===== config.mk =====
export PLATFORM = ihp-sg13g2
export DESIGN_NAME = ring_pe_nic
export DESIGN_NICKNAME = d
export VERILOG_FILES = /design/src/rtl/ring_pkg.sv /design/src/rtl/ring_sync_fifo.sv /design/src/rtl/ring_pe_nic.sv
export SDC_FILE = /design/constraint.sdc
export NUM_CORES = 1
export LEC_CHECK = 0
export ABC_CLOCK_PERIOD_IN_PS = 2100
export BUFFER_PORTS_ARGS = -buffer_cell sg13g2_buf_2
export CORE_ASPECT_RATIO = 1.25
export CORE_MARGIN = 22
export CORE_UTILIZATION = 25
export CTS_BUF_LIST = sg13g2_buf_4
export DETAILED_ROUTE_END_ITERATION = 10
export MAX_ROUTING_LAYER = Metal4
export SLEW_MARGIN = 30
export SYNTH_ARGS = -nofsm -noshare
export SYNTH_HDL_FRONTEND = slang
export SYNTH_HIERARCHICAL = 1
export SYNTH_SLANG_ARGS = --single-unit

===== constraint.sdc =====
create_clock -name clk -period 2.1 [get_ports clk]
set_input_delay 0 -clock clk [delete_from_list [all_inputs] [get_ports clk]]
set_output_delay 0 -clock clk [all_outputs]
set_load 0.02 [all_outputs]

===== src/rtl/ring_pkg.sv =====
// Shared definitions for the gold ring PE NIC: packet layout, routing
// constants and the minimal-direction route helper.
package ring_pkg;

   localparam int VC_BIT  = 63;
   localparam int DIR_BIT = 62;
   localparam int HOP_MSB = 55;
   localparam int HOP_LSB = 48;
   localparam int SRC_MSB = 47;
   localparam int SRC_LSB = 32;
   localparam int PAY_MSB = 31;
   localparam int PAY_LSB = 0;

   localparam logic       DIR_CW     = 1'b0;
   localparam logic       DIR_CCW    = 1'b1;
   localparam logic [7:0] HOP_1      = 8'h01;
   localparam logic [7:0] HOP_2      = 8'h03;
   localparam int         RING_NODES = 4;

   typedef struct packed {
      logic       dir;
      logic [7:0] hop;
      logic       self;   // destination is this node, nothing to send
   } route_t;

   typedef enum logic {TX_IDLE, TX_OFFER} tx_state_t;

   // d is the clockwise distance (dest - self) mod 4; the two-hop tie goes clockwise
   function automatic route_t route(input logic [1:0] d);
      route_t r;
      r.dir  = DIR_CW;
      r.hop  = HOP_1;
      r.self = 1'b0;
      case (d)
         2'd0: r.self = 1'b1;
         2'd1: r.hop  = HOP_1;
         2'd2: r.hop  = HOP_2;
         2'd3: r.dir  = DIR_CCW;
         default: r.self = 1'b1;
      endcase
      return r;
   endfunction

endpackage


===== src/rtl/ring_sync_fifo.sv =====
// Synchronous FIFO with combinational head read. Pointers carry one extra
// bit so full and empty are distinguishable; push while full is accepted
// only together with a pop, and a pop while empty is ignored.
module ring_sync_fifo #(
   parameter int WIDTH = 8,
   parameter int DEPTH = 4
) (
   input  logic                       clk,
   input  logic                       reset,
   input  logic                       push,
   input  logic [WIDTH-1:0]           wr_data,
   input  logic                       pop,
   output logic [WIDTH-1:0]           rd_data,
   output logic                       empty,
   output logic                       full,
   output logic [$clog2(DEPTH):0]     count
);
   localparam int AW = $clog2(DEPTH);

   logic [WIDTH-1:0] mem [DEPTH];
   logic [AW:0]      wr_ptr, rd_ptr;
   logic             do_push, do_pop;

   assign count   = wr_ptr - rd_ptr;
   assign empty   = (count == '0);
   assign full    = (count == (AW+1)'(DEPTH));
   assign do_pop  = pop && !empty;
   assign do_push = push && (!full || do_pop);
   assign rd_data = mem[rd_ptr[AW-1:0]];

   // pointer update; storage itself needs no reset
   always_ff @(posedge clk) begin
      if (!reset) begin
         wr_ptr <= '0;
         rd_ptr <= '0;
      end else begin
         if (do_push) wr_ptr <= wr_ptr + 1'b1;
         if (do_pop)  rd_ptr <= rd_ptr + 1'b1;
      end
   end

   // storage write
   always_ff @(posedge clk) begin
      if (do_push) mem[wr_ptr[AW-1:0]] <= wr_data;
   end

endmodule


===== src/rtl/ring_pe_nic.sv =====
// PE-side NIC for one gold ring node: routes core requests into 63-bit
// packets (vc added at injection from polarity), offers them on pesi/peri,
// and buffers ejected packets for the core.
module ring_pe_nic
   import ring_pkg::*;
#(
   parameter int NODE_ID  = 0,
   parameter int TX_DEPTH = 4,
   parameter int RX_DEPTH = 4
) (
   input  logic        clk,
   input  logic        reset,
   input  logic        polarity,
   input  logic        req_valid,
   output logic        req_ready,
   input  logic [1:0]  req_dest,
   input  logic [31:0] req_payload,
   output logic        req_err,
   output logic        pesi,
   input  logic        peri,
   output logic [63:0] pedi,
   input  logic        peso,
   output logic        pero,
   input  logic [63:0] pedo,
   output logic        rx_valid,
   input  logic        rx_ready,
   output logic [15:0] rx_source,
   output logic [31:0] rx_payload,
   output logic [15:0] tx_count,
   output logic [15:0] rx_count
);
   localparam int          TAW  = $clog2(TX_DEPTH);
   localparam int          RAW  = $clog2(RX_DEPTH);
   localparam logic [1:0]  SELF = 2'(NODE_ID);

   // ---------------- TX side ----------------
   route_t      rt;
   logic [62:0] tx_pkt, tx_head;
   logic        tx_push, tx_pop, tx_empty, tx_full, accept;
   logic [TAW:0] tx_occ;
   tx_state_t   state, state_nxt;
   logic        offer;

   assign rt        = route(req_dest - SELF);
   assign tx_pkt    = {rt.dir, 6'b0, rt.hop, 16'(NODE_ID), req_payload};
   assign req_ready = reset && !tx_full;
   assign accept    = req_valid && req_ready;
   assign tx_push   = accept && !rt.self;
   assign tx_pop    = pesi && peri;
   assign pesi      = reset && offer;
   assign pedi      = pesi ? {polarity, tx_head} : 64'd0;

   ring_sync_fifo #(.WIDTH(63), .DEPTH(TX_DEPTH)) u_tx_fifo (
      .clk(clk), .reset(reset), .push(tx_push), .wr_data(tx_pkt),
      .pop(tx_pop), .rd_data(tx_head), .empty(tx_empty), .full(tx_full),
      .count(tx_occ)
   );

   // TX FSM state register
   always_ff @(posedge clk) begin
      if (!reset) state <= TX_IDLE;
      else        state <= state_nxt;
   end

   // TX FSM next state: stay offering while entries remain after a handshake
   always_comb begin
      state_nxt = state;
      offer     = 1'b0;
      case (state)
         TX_IDLE:  if (!tx_empty) state_nxt = TX_OFFER;
         TX_OFFER: begin
            offer = 1'b1;
            if (peri && tx_occ == (TAW+1)'(1) && !tx_push) state_nxt = TX_IDLE;
         end
         default:  state_nxt = TX_IDLE;
      endcase
   end

   // injection counter and self-destination error pulse
   always_ff @(posedge clk) begin
      if (!reset) begin
         tx_count <= '0;
         req_err  <= 1'b0;
      end else begin
         if (tx_pop) tx_count <= tx_count + 16'd1;
         req_err <= accept && rt.self;
      end
   end

   // ---------------- RX side ----------------
   logic [47:0]  rx_head;
   logic         rx_push, rx_pop, rx_empty, rx_full, pero_q;
   logic [RAW:0] rx_occ, rx_occ_nxt;
   logic         unused_pedo;

   assign unused_pedo = ^pedo[63:48];
   assign pero        = reset && pero_q;
   assign rx_push     = peso && pero && !rx_full;
   assign rx_valid    = reset && !rx_empty;
   assign rx_pop      = rx_valid && rx_ready;
   assign rx_source   = rx_head[47:32];
   assign rx_payload  = rx_head[31:0];
   assign rx_occ_nxt  = rx_occ + (RAW+1)'(rx_push) - (RAW+1)'(rx_pop);

   ring_sync_fifo #(.WIDTH(48), .DEPTH(RX_DEPTH)) u_rx_fifo (
      .clk(clk), .reset(reset), .push(rx_push), .wr_data(pedo[SRC_MSB:PAY_LSB]),
      .pop(rx_pop), .rd_data(rx_head), .empty(rx_empty), .full(rx_full),
      .count(rx_occ)
   );

   // pero registered from next occupancy so it never follows peso combinationally
   always_ff @(posedge clk) begin
      if (!reset) begin
         pero_q   <= 1'b0;
         rx_count <= '0;
      end else begin
         pero_q <= (rx_occ_nxt < (RAW+1)'(RX_DEPTH));
         if (rx_push) rx_count <= rx_count + 16'd1;
      end
   end

endmodule


==> impl_results.md, run 1 <==
- Status: finished with violations
- Failing checks: max-fanout violations
- Clock transition at path regs: 0.05 ns
- Pwr Density: 413 mW/mm2
- Share of layout cells above drive strength 1: 15.9%
- GRT overflow: 0
- Io pins: 254
- Die Footprint: 0.206 mm2
- CTS tree: built
- DPL Wire Length: 56800 um
- Yosys cell types: 32
- Setup bufs post-CTS: 0
- Vert. Die Dim: 502 um
- Startpoint Class: flop
- RSZ-0062 raised after global routing: no
- CTS buffer count: 106
- Routed vias/inst: 5.05
- Placed cell count: 2369
- Clock latency on the worst-skew pair: 0.53 ns
- Metal4 Wirelength: 349 um
- Tcrit/Tclk final: 90.2%
- Max cap viols: 0
- Port Buffers: 237
- Fmax achieved: 0.528 GHz
- # DRC: 0
- CP required: 2.51 ns
- Final non-filler cell total: 2724
- Via count: 13700
- Multi-input gate area: 0.0152 mm2
- Die W: 411 um
- TAP cells: 0
- Total chip power: 21.8 mW
- Mean routed wirelength per cell: 28.4 um
- Flop pwr share: 68.7%
- Sw Share: 17.2%
- Pins over their fanout limit: 1
- Register area: 0.0243 mm2
- Vias in the first global route: 15200
- Pint: 18.0 mW
- Std cell rows: 121
- Slew @ Worst Pin: 0.429 ns
- Setup TNS: 0 ns
- Metal3 wire len: 34300 um
- Commonest cells after routing, fill and taps aside: 499 x tiehi, 494 x dfrbpq_1, 453 x mux2_1
- Register bit total from synthesis: 495
- RR Endpoint: u_rx_fifo/mem[2][14]
- Psw: 3.74 mW
- Hold Violations, Final: 0
- Final Max Tran Viols: 0
- Gate power share: 10.6%
- Htree depth: 4
- Area grow syn2layout: 25.4%
- Area of the mapped netlist: 0.0420 mm2
- Reg2reg setup slack: 0.21 ns
- CP Class: reg2reg
- First-pass GRT wire length: 115000 um
- Final setup fails: 0
- YS warnings: 5
- Max transition margin: 82.9%
- Routed WL: 77500 um
- Hold Path Cell Cnt: 4
- Iter 0 DRT Violations: 478
- Most common cell after layout, fill and taps aside: tiehi
- Primary FF master, synth: dfrbpq_1
- Starting utilization of the core area: 25.1%
- Cell count after synthesis: 1470
- Final hold slack: 0.193 ns
- Reg2reg start: u_rx_fifo/rd_ptr[1]
- Clock Root Buffer: buf_4
- Min-Delay Endpoint: u_tx_fifo/mem[2][49]
- Sequential share of the synthesized area: 57.7%
- Routed Metal2 length: 42900 um
- Worst Setup End Kind: flop
- Max Root-Sink Buffers: 3
- Crit-path max FO: 8
- Hold/Removal Path Class: in2reg
- Gr usage total: 6.70%
- Average size of a mapped cell: 28.6 um2
- Leak: 7490 nW
- Minimum clock period: 1.89 ns
- Largest net degree at the start of global routing: 17
- # clock sinks: 495
- Hold_sp: req_dest[0]
- Remaining antenna violation count: 0
- Nets@finish: 2770
- Fill count: 10600
- Core region area: 0.168 mm2
- Crit path arrival time: 2.30 ns
- Worst R2R Path Depth: 10
- Peak supply drop: 5.13 mV
- Layout Skew: 0.0261 ns
- Drt first pass iters: 4
- Antenna violations before repair: 0
- Gpl congestion: 0.674
- Clk pwr share: 20.8%
[power by group through the flow]
stage / Clock, mW / Sequential [mW] / Combinational [mW]
global placement: 0 / 15.1 / 2.06
finish: 4.52 / 14.9 / 2.30
floorplan: 0 / 14.9 / 1.59
detailed placement: 0 / 15.1 / 2.07
global route: 5.07 / 15.0 / 2.51
CTS: 4.64 / 15.0 / 2.29
[how the worst max path moves through the flow]
stage                                   start                   end  slack [ns]  cells past startpoint
after floorplan           u_rx_fifo/rd_ptr[1]  u_rx_fifo/mem[2][27]        0.46                     13
after global placement    u_rx_fifo/rd_ptr[1]  u_rx_fifo/mem[2][46]        0.16                     10
after detailed placement  u_rx_fifo/rd_ptr[1]  u_rx_fifo/mem[0][46]        0.14                     10
after CTS                                flop              pedi[59]        0.07                      5
after global routing      u_rx_fifo/rd_ptr[1]  u_rx_fifo/mem[2][36]        0.02                     10
final                     u_rx_fifo/rd_ptr[1]  u_rx_fifo/mem[2][14]        0.21                     10
[routing by layer]
layer   vias up  GRT usage, %  part of all wire, %
Metal1     7746             -                    -
Metal2     5939          11.9                   55
Metal5        -             -                    0
Metal4        0             0                 0.45
Metal3       61          7.87                   44
[stage by stage]
stage	setup slack [ns]	instance area, um2	util (%)
finish	0.207	52700	31.5
global route	0.0214	52700	31.5
CTS	0.0682	52300	31.2
detailed placement	0.136	47600	28.4
global placement	0.158	47600	28.4
floorplan	0.456	46400	-
[registers in the layout (all words and copies together) (netlist names), named ones only]
signal,flops
u_tx_fifo/mem,252
u_rx_fifo/mem,192
rx_count,16
tx_count,16
u_rx_fifo/rd_ptr,3
u_rx_fifo/wr_ptr,3
u_tx_fifo/rd_ptr,3
u_tx_fifo/wr_ptr,3
pero_q,1
req_err,1
state,1
[cells in the mapped netlist, types with 10 or more instances]
cell,count,share of area [%]
buf_4,13,0.45
o21ai_1,18,0.39
inv_1,22,0.28
dfrbpq_1,495,58
nor2_1,32,0.55
mux2_1,453,20
xnor2_1,18,0.62
nand4_1,15,0.39
buf_1,30,0.52
mux4_1,111,10
buf_2,12,0.26
or3_1,10,0.30
nand3_1,19,0.41
buf_8,12,0.67
a21oi_1,27,0.58
buf_16,35,3.8
nand2_1,10,0.17
and2_1,78,1.7
[worst max-delay path, stage by stage (launching register included)]
cell,delay (ns)
dfrbpq_1,0.25
xnor2_1,0.14
nand3_1,0.17
inv_1,0.07
nand3b_1,0.10
inv_1,0.05
or4_1,0.29
nand4_1,0.10
buf_4,0.16
buf_1,0.24
mux2_1,0.21
[layout make-up]
cell class	count	share of cell area (%)
repair buffers	582	12.6
inverters	25	0.268
multi-input cells	844	28.9
clock buffers	113	3.11
tie cells	611	8.41
clock inverters	53	0.647
flip-flops and latches	495	46.0
diodes	1	0.0103
[cells by family (layout without fill, tap and decap cells)]
family / count (synthesis) / count (layout) / synth area share, %
multiplexers: 564 / 564 / 29.6
XOR/XNOR: 27 / 27 / 0.932
AO/OA/AOI/OAI: 49 / 49 / 1.09
other: 4 / 612 / 0.0691
flip-flops: 495 / 495 / 57.7
AND/OR/NAND/NOR: 204 / 204 / 4.60
buffers and inverters: 127 / 773 / 6.01
[timing repair]
action / 4_1_cts / 5_1_grt
setup endpoints to repair: 0 / 68
hold buffers: 161 / 27
resized for setup: 0 / 5
endpoints found under the hold margin: 371 / 107
Note: power is estimated with default switching activity, not from simulation.
==> inputs of run 2 (changes only) <==
PLACE_DENSITY = 0.51   (was default)
==> run 2 against run 1 <==
Net effect:
- the run still ends with max-fanout violations unresolved
- clock skew is 0.0027 ns lower
- first-iteration DRC count is 26% lower
- sequential cell count stayed put
- hold slack worse by 0.099 ns
- sequential power is essentially flat
- routed wire length is 5.2% higher
- sequential share of layout area hardly changed
- cell area about the same
- fmax down 2.1%
- via count grew 2.1%
- total power is essentially flat
- register-to-register slack lost 0.04 ns
==> impl_results.md, run 2 (synthesis gave the netlist of run 1 again) <==
- Setup TNS: 0 ns (unchanged)
- Starting utilization of the core area: 25.1% (unchanged)
- CTS tree: built
- Area grow syn2layout: 25.3% (about the same)
- Antenna violations before repair: 1 (+1)
- Via count: 14000 (+2.1%)
- Htree depth: 4 (unchanged)
- Max Root-Sink Buffers: 3 (unchanged)
- Worst R2R Path Depth: 10 (unchanged)
- Clock Root Buffer: buf_4
- Vert. Die Dim: 502 um (unchanged)
- Worst Setup End Kind: flop
- TAP cells: 0 (unchanged)
- Minimum clock period: 1.93 ns (+0.0405 ns)
- Core region area: 0.168 mm2 (unchanged)
- Vias in the first global route: 16200 (+6.6%)
- Tcrit/Tclk final: 92.1% (+1.9 points)
- Utilization after layout: 31.5% (about the same)
- Failing checks: max-fanout violations
- Routed vias/inst: 5.16 (+2.2%)
- CP required: 2.51 ns (about the same)
- Final setup fails: 0 (unchanged)
- Clock latency on the worst-skew pair: 0.54 ns (about the same)
- Slew @ Worst Pin: 0.354 ns (-0.0750 ns)
- Pins over their fanout limit: 1 (unchanged)
- Fill count: 10700 (+0.64%)
- Layout Skew: 0.0233 ns (-0.00274 ns)
- Final Max Tran Viols: 0 (unchanged)
- Port Buffers: 237 (unchanged)
- Die Footprint: 0.206 mm2 (unchanged)
- # clock sinks: 495 (unchanged)
- Leak: 7480 nW (-0.22%)
- RR Endpoint: u_rx_fifo/mem[2][37]
- Crit path arrival time: 2.34 ns (+0.04 ns)
- Hold/Removal Path Class: in2reg
- Crit-path max FO: 8 (unchanged)
- Fmax achieved: 0.517 GHz (-2.1%)
- CP endpoint: u_rx_fifo/mem[2][37]
- Die W: 411 um (unchanged)
- Hold_sp: req_payload[12]
- Routed Metal2 length: 45800 um (+6.9%)
- Largest net degree at the start of global routing: 17 (unchanged)
- Pwr Density: 413 mW/mm2 (about the same)
- Iter 0 DRT Violations: 356 (-26%)
- Worst setup margin: 0.166 ns (-0.0405 ns)
- Io pins: 254 (unchanged)
- Status: finished with violations
- Most frequent CP cell: inv_1
- Dpl ws: 0.0464 ns (-0.0895 ns)
- Reg2reg start: u_rx_fifo/rd_ptr[1]
- Crit path launch: u_rx_fifo/rd_ptr[1]
- Share of layout cells above drive strength 1: 16.4% (+0.46 points)
- CTS buffer count: 109 (+2.8%)
- Register area: 0.0243 mm2 (unchanged)
- Placed cell count: 2370 (+0.042%)
- Peak supply drop: 8.93 mV (+74%)
- DPL Wire Length: 60600 um (+6.7%)
- Mean routed wirelength per cell: 30.0 um (+5.4%)
- Gr usage total: 7.13% (+0.43 points)
- Reg2reg setup slack: 0.17 ns (-0.04 ns)
- # DRC: 0 (unchanged)
- Metal4 Wirelength: 246 um (-30%)
- Commonest cells after routing, fill and taps aside: 499 x tiehi, 494 x dfrbpq_1, 453 x mux2_1
- Max cap viols: 0 (unchanged)
- Gpl congestion: 0.663 (-1.5%)
- Metal3 wire len: 35500 um (+3.4%)
- CP Class: reg2reg
- Remaining antenna violation count: 0 (unchanged)
- Most common cell after layout, fill and taps aside: tiehi
- Clock transition at path regs: 0.05 ns (about the same)
- Cell breakdown of the critical path: xnor2_1 -> nand3_1 -> inv_1 -> nand3b_1 -> inv_1 -> or4_1 -> nand4_1 -> buf_8 -> buf_1 -> mux2_1
- Hold Violations, Final: 0 (unchanged)
- Startpoint Class: flop
- GRT overflow: 0 (unchanged)
- First-pass GRT wire length: 123000 um (+7.0%)
- Final hold slack: 0.0944 ns (-0.0985 ns)
- Std cell rows: 121 (unchanged)
- Slowest CP cell: or4_1
- Multi-input gate area: 0.0152 mm2 (about the same)
- Max FFs per register: 252 (unchanged)
- Routed WL: 81500 um (+5.2%)
- Nets@finish: 2772 (+0.072%)
- Max transition margin: 85.9% (+3.0 points)
- Final non-filler cell total: 2720 (-0.15%)
- Drt first pass iters: 4 (unchanged)
- Crit-path max cell delay: 0.31 ns (+0.02 ns)
==> run 2: cell count changes in the layout (fill, tap and decap cells not counted) <==
cell,change
buf_1,-9
buf_2,+9
dlygate4sd3_1,-6
buf_4,+3
buf_8,+2
inv_4,-2
and2_1,-1
and2_2,+1
inv_2,-1
==> run 2: layout make-up <==
| class | instances | area share [%] |
|---|---|---|
| flip-flops and latches | 495 | 46.0 |
| repair buffers | 581 | 12.7 |
| diodes | 1 | 0.0103 |
| multi-input cells | 844 | 28.9 |
| clock buffers | 113 | 3.11 |
| clock inverters | 50 | 0.592 |
| tie cells | 611 | 8.42 |
| inverters | 25 | 0.269 |
==> run 2: per-stage QoR <==
stage,cell area [um2],power (mW)
after floorplan,46400,16.5
after global routing,52700,22.7
final,52700,21.8
after detailed placement,47700,17.3
after global placement,47700,17.2
after CTS,52400,22.0
==> run 2: how the worst min path moves through the flow <==
stage,to,depth (start not counted)
floorplan,req_err,1
global placement,req_err,2
detailed placement,req_err,2
CTS,u_tx_fifo/mem[0][12],3
global route,u_tx_fifo/mem[3][1],3
finish,u_tx_fifo/mem[0][12],3
==> run 2: timing repair <==
item	CTS	global route
setup buffers	0	4
resized for setup	0	9
hold buffers	171	11
endpoints found under the setup margin	0	157
hold endpoints to repair	363	40
==> run 2: per-layer routing <==
metal / track usage, % / share of wire, %
Metal5: - / 0
Metal4: 0.0266 / 0.30
Metal3: 8.21 / 44
Metal2: 12.9 / 56
==> run 2: critical path, delay by kind of cell, from the launching register on <==
family / cells / cell delay [ns]
mux: 1 / 0.21
buf+inv: 4 / 0.48
flops: 1 / 0.26
simple gates: 4 / 0.71
xor+xnor: 1 / 0.15
==> run 2: power by group <==
part	total, mW	internal [mW]	switching, mW
combinational	2.32	1.45	0.879
sequential	15.0	14.5	0.471
clock	4.48	2.06	2.41
total	21.8	18.0	3.76
==> inputs of run 3 (changes only) <==
PLACE_DENSITY = 0.49   (was 0.51)
SYNTH_HIERARCHICAL = default   (was 1)
==> run 3 against run 2 <==
Net effect:
- the run still ends with max-fanout violations unresolved
- first-iteration DRC count is 0.84% higher
- global-route usage is 0.081 points higher
- utilization is 0.45 points higher
- sequential share of layout area is 0.84 points higher
- total power is 21% lower
- clock power is 19% lower
- cell area is 25% lower
==> impl_results.md, run 3 <==
- Status: finished with violations
- Failing checks: max-fanout violations
- Buf/Inv on CP: 3 (-1)
- Top sig layer: Metal4
- Layout Skew: 0.0209 ns (-0.00243 ns)
- Hold Violations, Final: 0 (unchanged)
- Nets@finish: 2080 (-25%)
- Clk pwr share: 21.1% (+0.5 points)
- Psw: 3.07 mW (-18%)
- Die Footprint: 0.158 mm2 (-23%)
- Cell breakdown of the critical path: buf_8 -> buf_2 -> mux4_1 -> and2_1 -> buf_2
- Crit-path max FO: 8 (unchanged)
- Port Buffers: 209 (-12%)
- Crit path arrival time: 1.83 ns (-0.51 ns)
- Worst setup margin: 0.266 ns (+0.0994 ns)
- Hold/Removal Path Class: in2reg
- Clock transition at path regs: 0.05 ns (about the same)
- Gr usage total: 7.21% (+0.081 points)
- Slowest CP cell: dfrbpq_1
- Gate power share: 12.0% (+1.3 points)
- Largest net degree at the start of global routing: 17 (unchanged)
- Pins over their fanout limit: 1 (unchanged)
- Remaining antenna violation count: 0 (unchanged)
- Vias in the first global route: 12300 (-24%)
- Leak: 5510 nW (-26%)
- DPL Wire Length: 47900 um (-21%)
- Tcrit/Tclk final: 87.4% (-4.7 points)
- Slew @ Worst Pin: 0.437 ns (+0.0834 ns)
- # clock sinks: 379 (-23%)
- Routed Metal2 length: 31800 um (-31%)
- Top cells by count, synth: 379 x dfrbpq_1, 328 x mux2_1, 82 x mux4_1, 58 x buf_1, 53 x and2_1
- Setup bufs post-CTS: 0 (unchanged)
- Register bit total from synthesis: 379 (-23%)
- Sequential share of the synthesized area: 59.4% (+1.7 points)
- TAP cells: 0 (unchanged)
- Primary FF master, synth: dfrbpq_1
- Std cell rows: 104 (-14%)
- Die W: 360 um (-12%)
- Pint: 14.1 mW (-22%)
- RSZ-0062 raised after global routing: no
- Dpl ws: 0.281 ns (+0.235 ns)
- Max Root-Sink Buffers: 3 (unchanged)
- Cell count after synthesis: 1142 (-22%)
- Most frequent CP cell: buf_2
- Vert. Die Dim: 439 um (-13%)
- # DRC: 0 (unchanged)
- Max transition margin: 82.6% (-3.3 points)
- Area of the mapped netlist: 0.0313 mm2 (-26%)
- First-pass GRT wire length: 94200 um (-23%)
- Fmax achieved: 0.545 GHz (+5.4%)
- Sw Share: 17.9% (+0.59 points)
- Gpl congestion: 0.683 (+3.0%)
- Total chip power: 17.2 mW (-21%)
- Minimum clock period: 1.83 ns (-0.0994 ns)
- GRT overflow: 0 (unchanged)
- Clock Root Buffer: buf_4
- Pwr Density: 434 mW/mm2 (+5.0%)
- Clock latency on the worst-skew pair: 0.52 ns (-0.02 ns)
- Fill count: 7879 (-26%)
- Share of layout cells above drive strength 1: 17.7% (+1.3 points)
- Peak supply drop: 3.46 mV (-61%)
- Metal4 Wirelength: 228 um (-7.3%)
- Io pins: 254 (unchanged)
- CTS tree: built
- Final setup fails: 0 (unchanged)
- CP delay by family, top: buffers and inverters
- Commonest cells after routing, fill and taps aside: 379 x dfrbpq_1, 379 x tiehi, 328 x mux2_1
- Max cap viols: 0 (unchanged)
- Largest area contributor in the synthesized netlist: dfrbpq_1
- Top cell type's share of synthesized area: 59.4% (+1.7 points)
- Average size of a mapped cell: 27.4 um2 (-4.3%)
- Core region area: 0.124 mm2 (-26%)
- Crit-path max cell delay: 0.38 ns (+0.07 ns)
- Setup TNS: 0 ns (unchanged)
- Yosys cell types: 35 (+9.4%)
- Routed WL: 63700 um (-22%)
- Mean routed wirelength per cell: 31.5 um (+5.2%)
- Antenna violations before repair: 2 (+1)
- Top-count cell post-synth: dfrbpq_1
- Final Max Tran Viols: 0 (unchanged)
- Worst Setup End Kind: primary output
- Drt first pass iters: 4 (unchanged)
- YS warnings: 1 (-4)
- CTS buffer count: 86 (-21%)
- Area grow syn2layout: 26.8%
- Iter 0 DRT Violations: 359 (+0.84%)
- Starting utilization of the core area: 25.2% (+0.075 points)
- Ranking of synthesized cells by area: dfrbpq_1 59%, mux2_1 19%, mux4_1 10%
- CP Class: reg2out
- CP required: 2.10 ns (-0.41 ns)
- Max FFs per register: 192 (-24%)
- Metal3 wire len: 31700 um (-11%)
- Via count: 10600 (-24%)
- Startpoint Class: flop
- Routed vias/inst: 5.26 (+2.0%)
- Htree depth: 4 (unchanged)
- Flop pwr share: 66.9% (-1.8 points)
[run 3: cell count changes in the layout (fill, tap and decap cells not counted), moves of 28 or more]
cell and delta:
tielo -84, dlygate4sd3_1 -53, tiehi -120, buf_4 -28, dfrbpq_1 -115, mux2_1 -125
buf_2 -44, mux4_1 -29
[run 3: per-layer routing]
| layer | vias up | GRT usage (%) |
|---|---|---|
| Metal3 | 46 | 9.49 |
| Metal2 | 4798 | 11.6 |
| Metal1 | 5789 | - |
| Metal4 | 0 | 0 |
| Metal5 | - | - |
[run 3: power groups by stage]
stage / logic (mW) / clock network, mW / registers, mW
floorplan: 1.37 / 0 / 11.5
global placement: 1.92 / 0 / 11.6
detailed placement: 1.93 / 0 / 11.6
CTS: 2.07 / 3.73 / 11.5
global route: 2.27 / 4.08 / 11.6
finish: 2.07 / 3.63 / 11.5
[run 3: layout make-up]
cell class	count	area [um2]	area share, %
inverter	8	45.4	0.114
clock inverter	35	200	0.504
multi-input combinational	644	11500	29.0
timing repair buffer	449	4960	12.5
tie	407	2950	7.46
sequential	379	18600	46.9
antenna	2	10.9	0.0275
clock buffer	97	1410	3.55
[run 3: timing repair]
| action | CTS | global route |
|---|---|---|
| gates resized for setup | 0 | 0 |
| hold buffers | 90 | 39 |
| endpoints found under the hold margin | 369 | 123 |
[run 3: per-stage QoR]
step / instance area, um2 / hold WS, ns / cells / util, %
5_1_grt: 39600 / -0.0000651 / 2021 / 31.9
3_5_place_dp: 35900 / 0.151 / 1758 / 28.9
3_3_place_gp: 35900 / 0.147 / 1758 / 28.9
2_1_floorplan: 34200 / 0.0579 / 1547 / -
4_1_cts: 39000 / 0.00534 / 1980 / 31.4
6_report: 39600 / 0.0800 / 2021 / 31.9
[run 3: tightest hold or removal path: stages]
cell and delay (ns):
dlygate4sd3_1 0.34, buf_2 0.10, mux2_1 0.09
[run 3: logic make-up (layout without fill, tap and decap cells)]
group	count (synthesis)	count (layout)	synth area share, %
AO/OA/AOI/OAI	12	12	0.354
XOR/XNOR	47	47	2.18
buffers and inverters	117	589	3.83
flip-flops	379	379	59.4
multiplexers	410	410	29.0
other	2	409	0.0464
AND/OR/NAND/NOR	175	175	5.14
[run 3: final timing paths]
path / startpoint / to / slack (ns) / cells after the start
worst max-delay path: flop / pedi[17] / 0.27 / 5
worst min-delay path: req_payload[18] / u_tx_fifo.mem[2][18] / 0.08 / 3
worst max register to register: u_rx_fifo.wr_ptr[1] / u_rx_fifo.mem[3][10] / 0.29 / 7
worst min register to register: tx_count[15] / tx_count[15] / 0.30 / 1
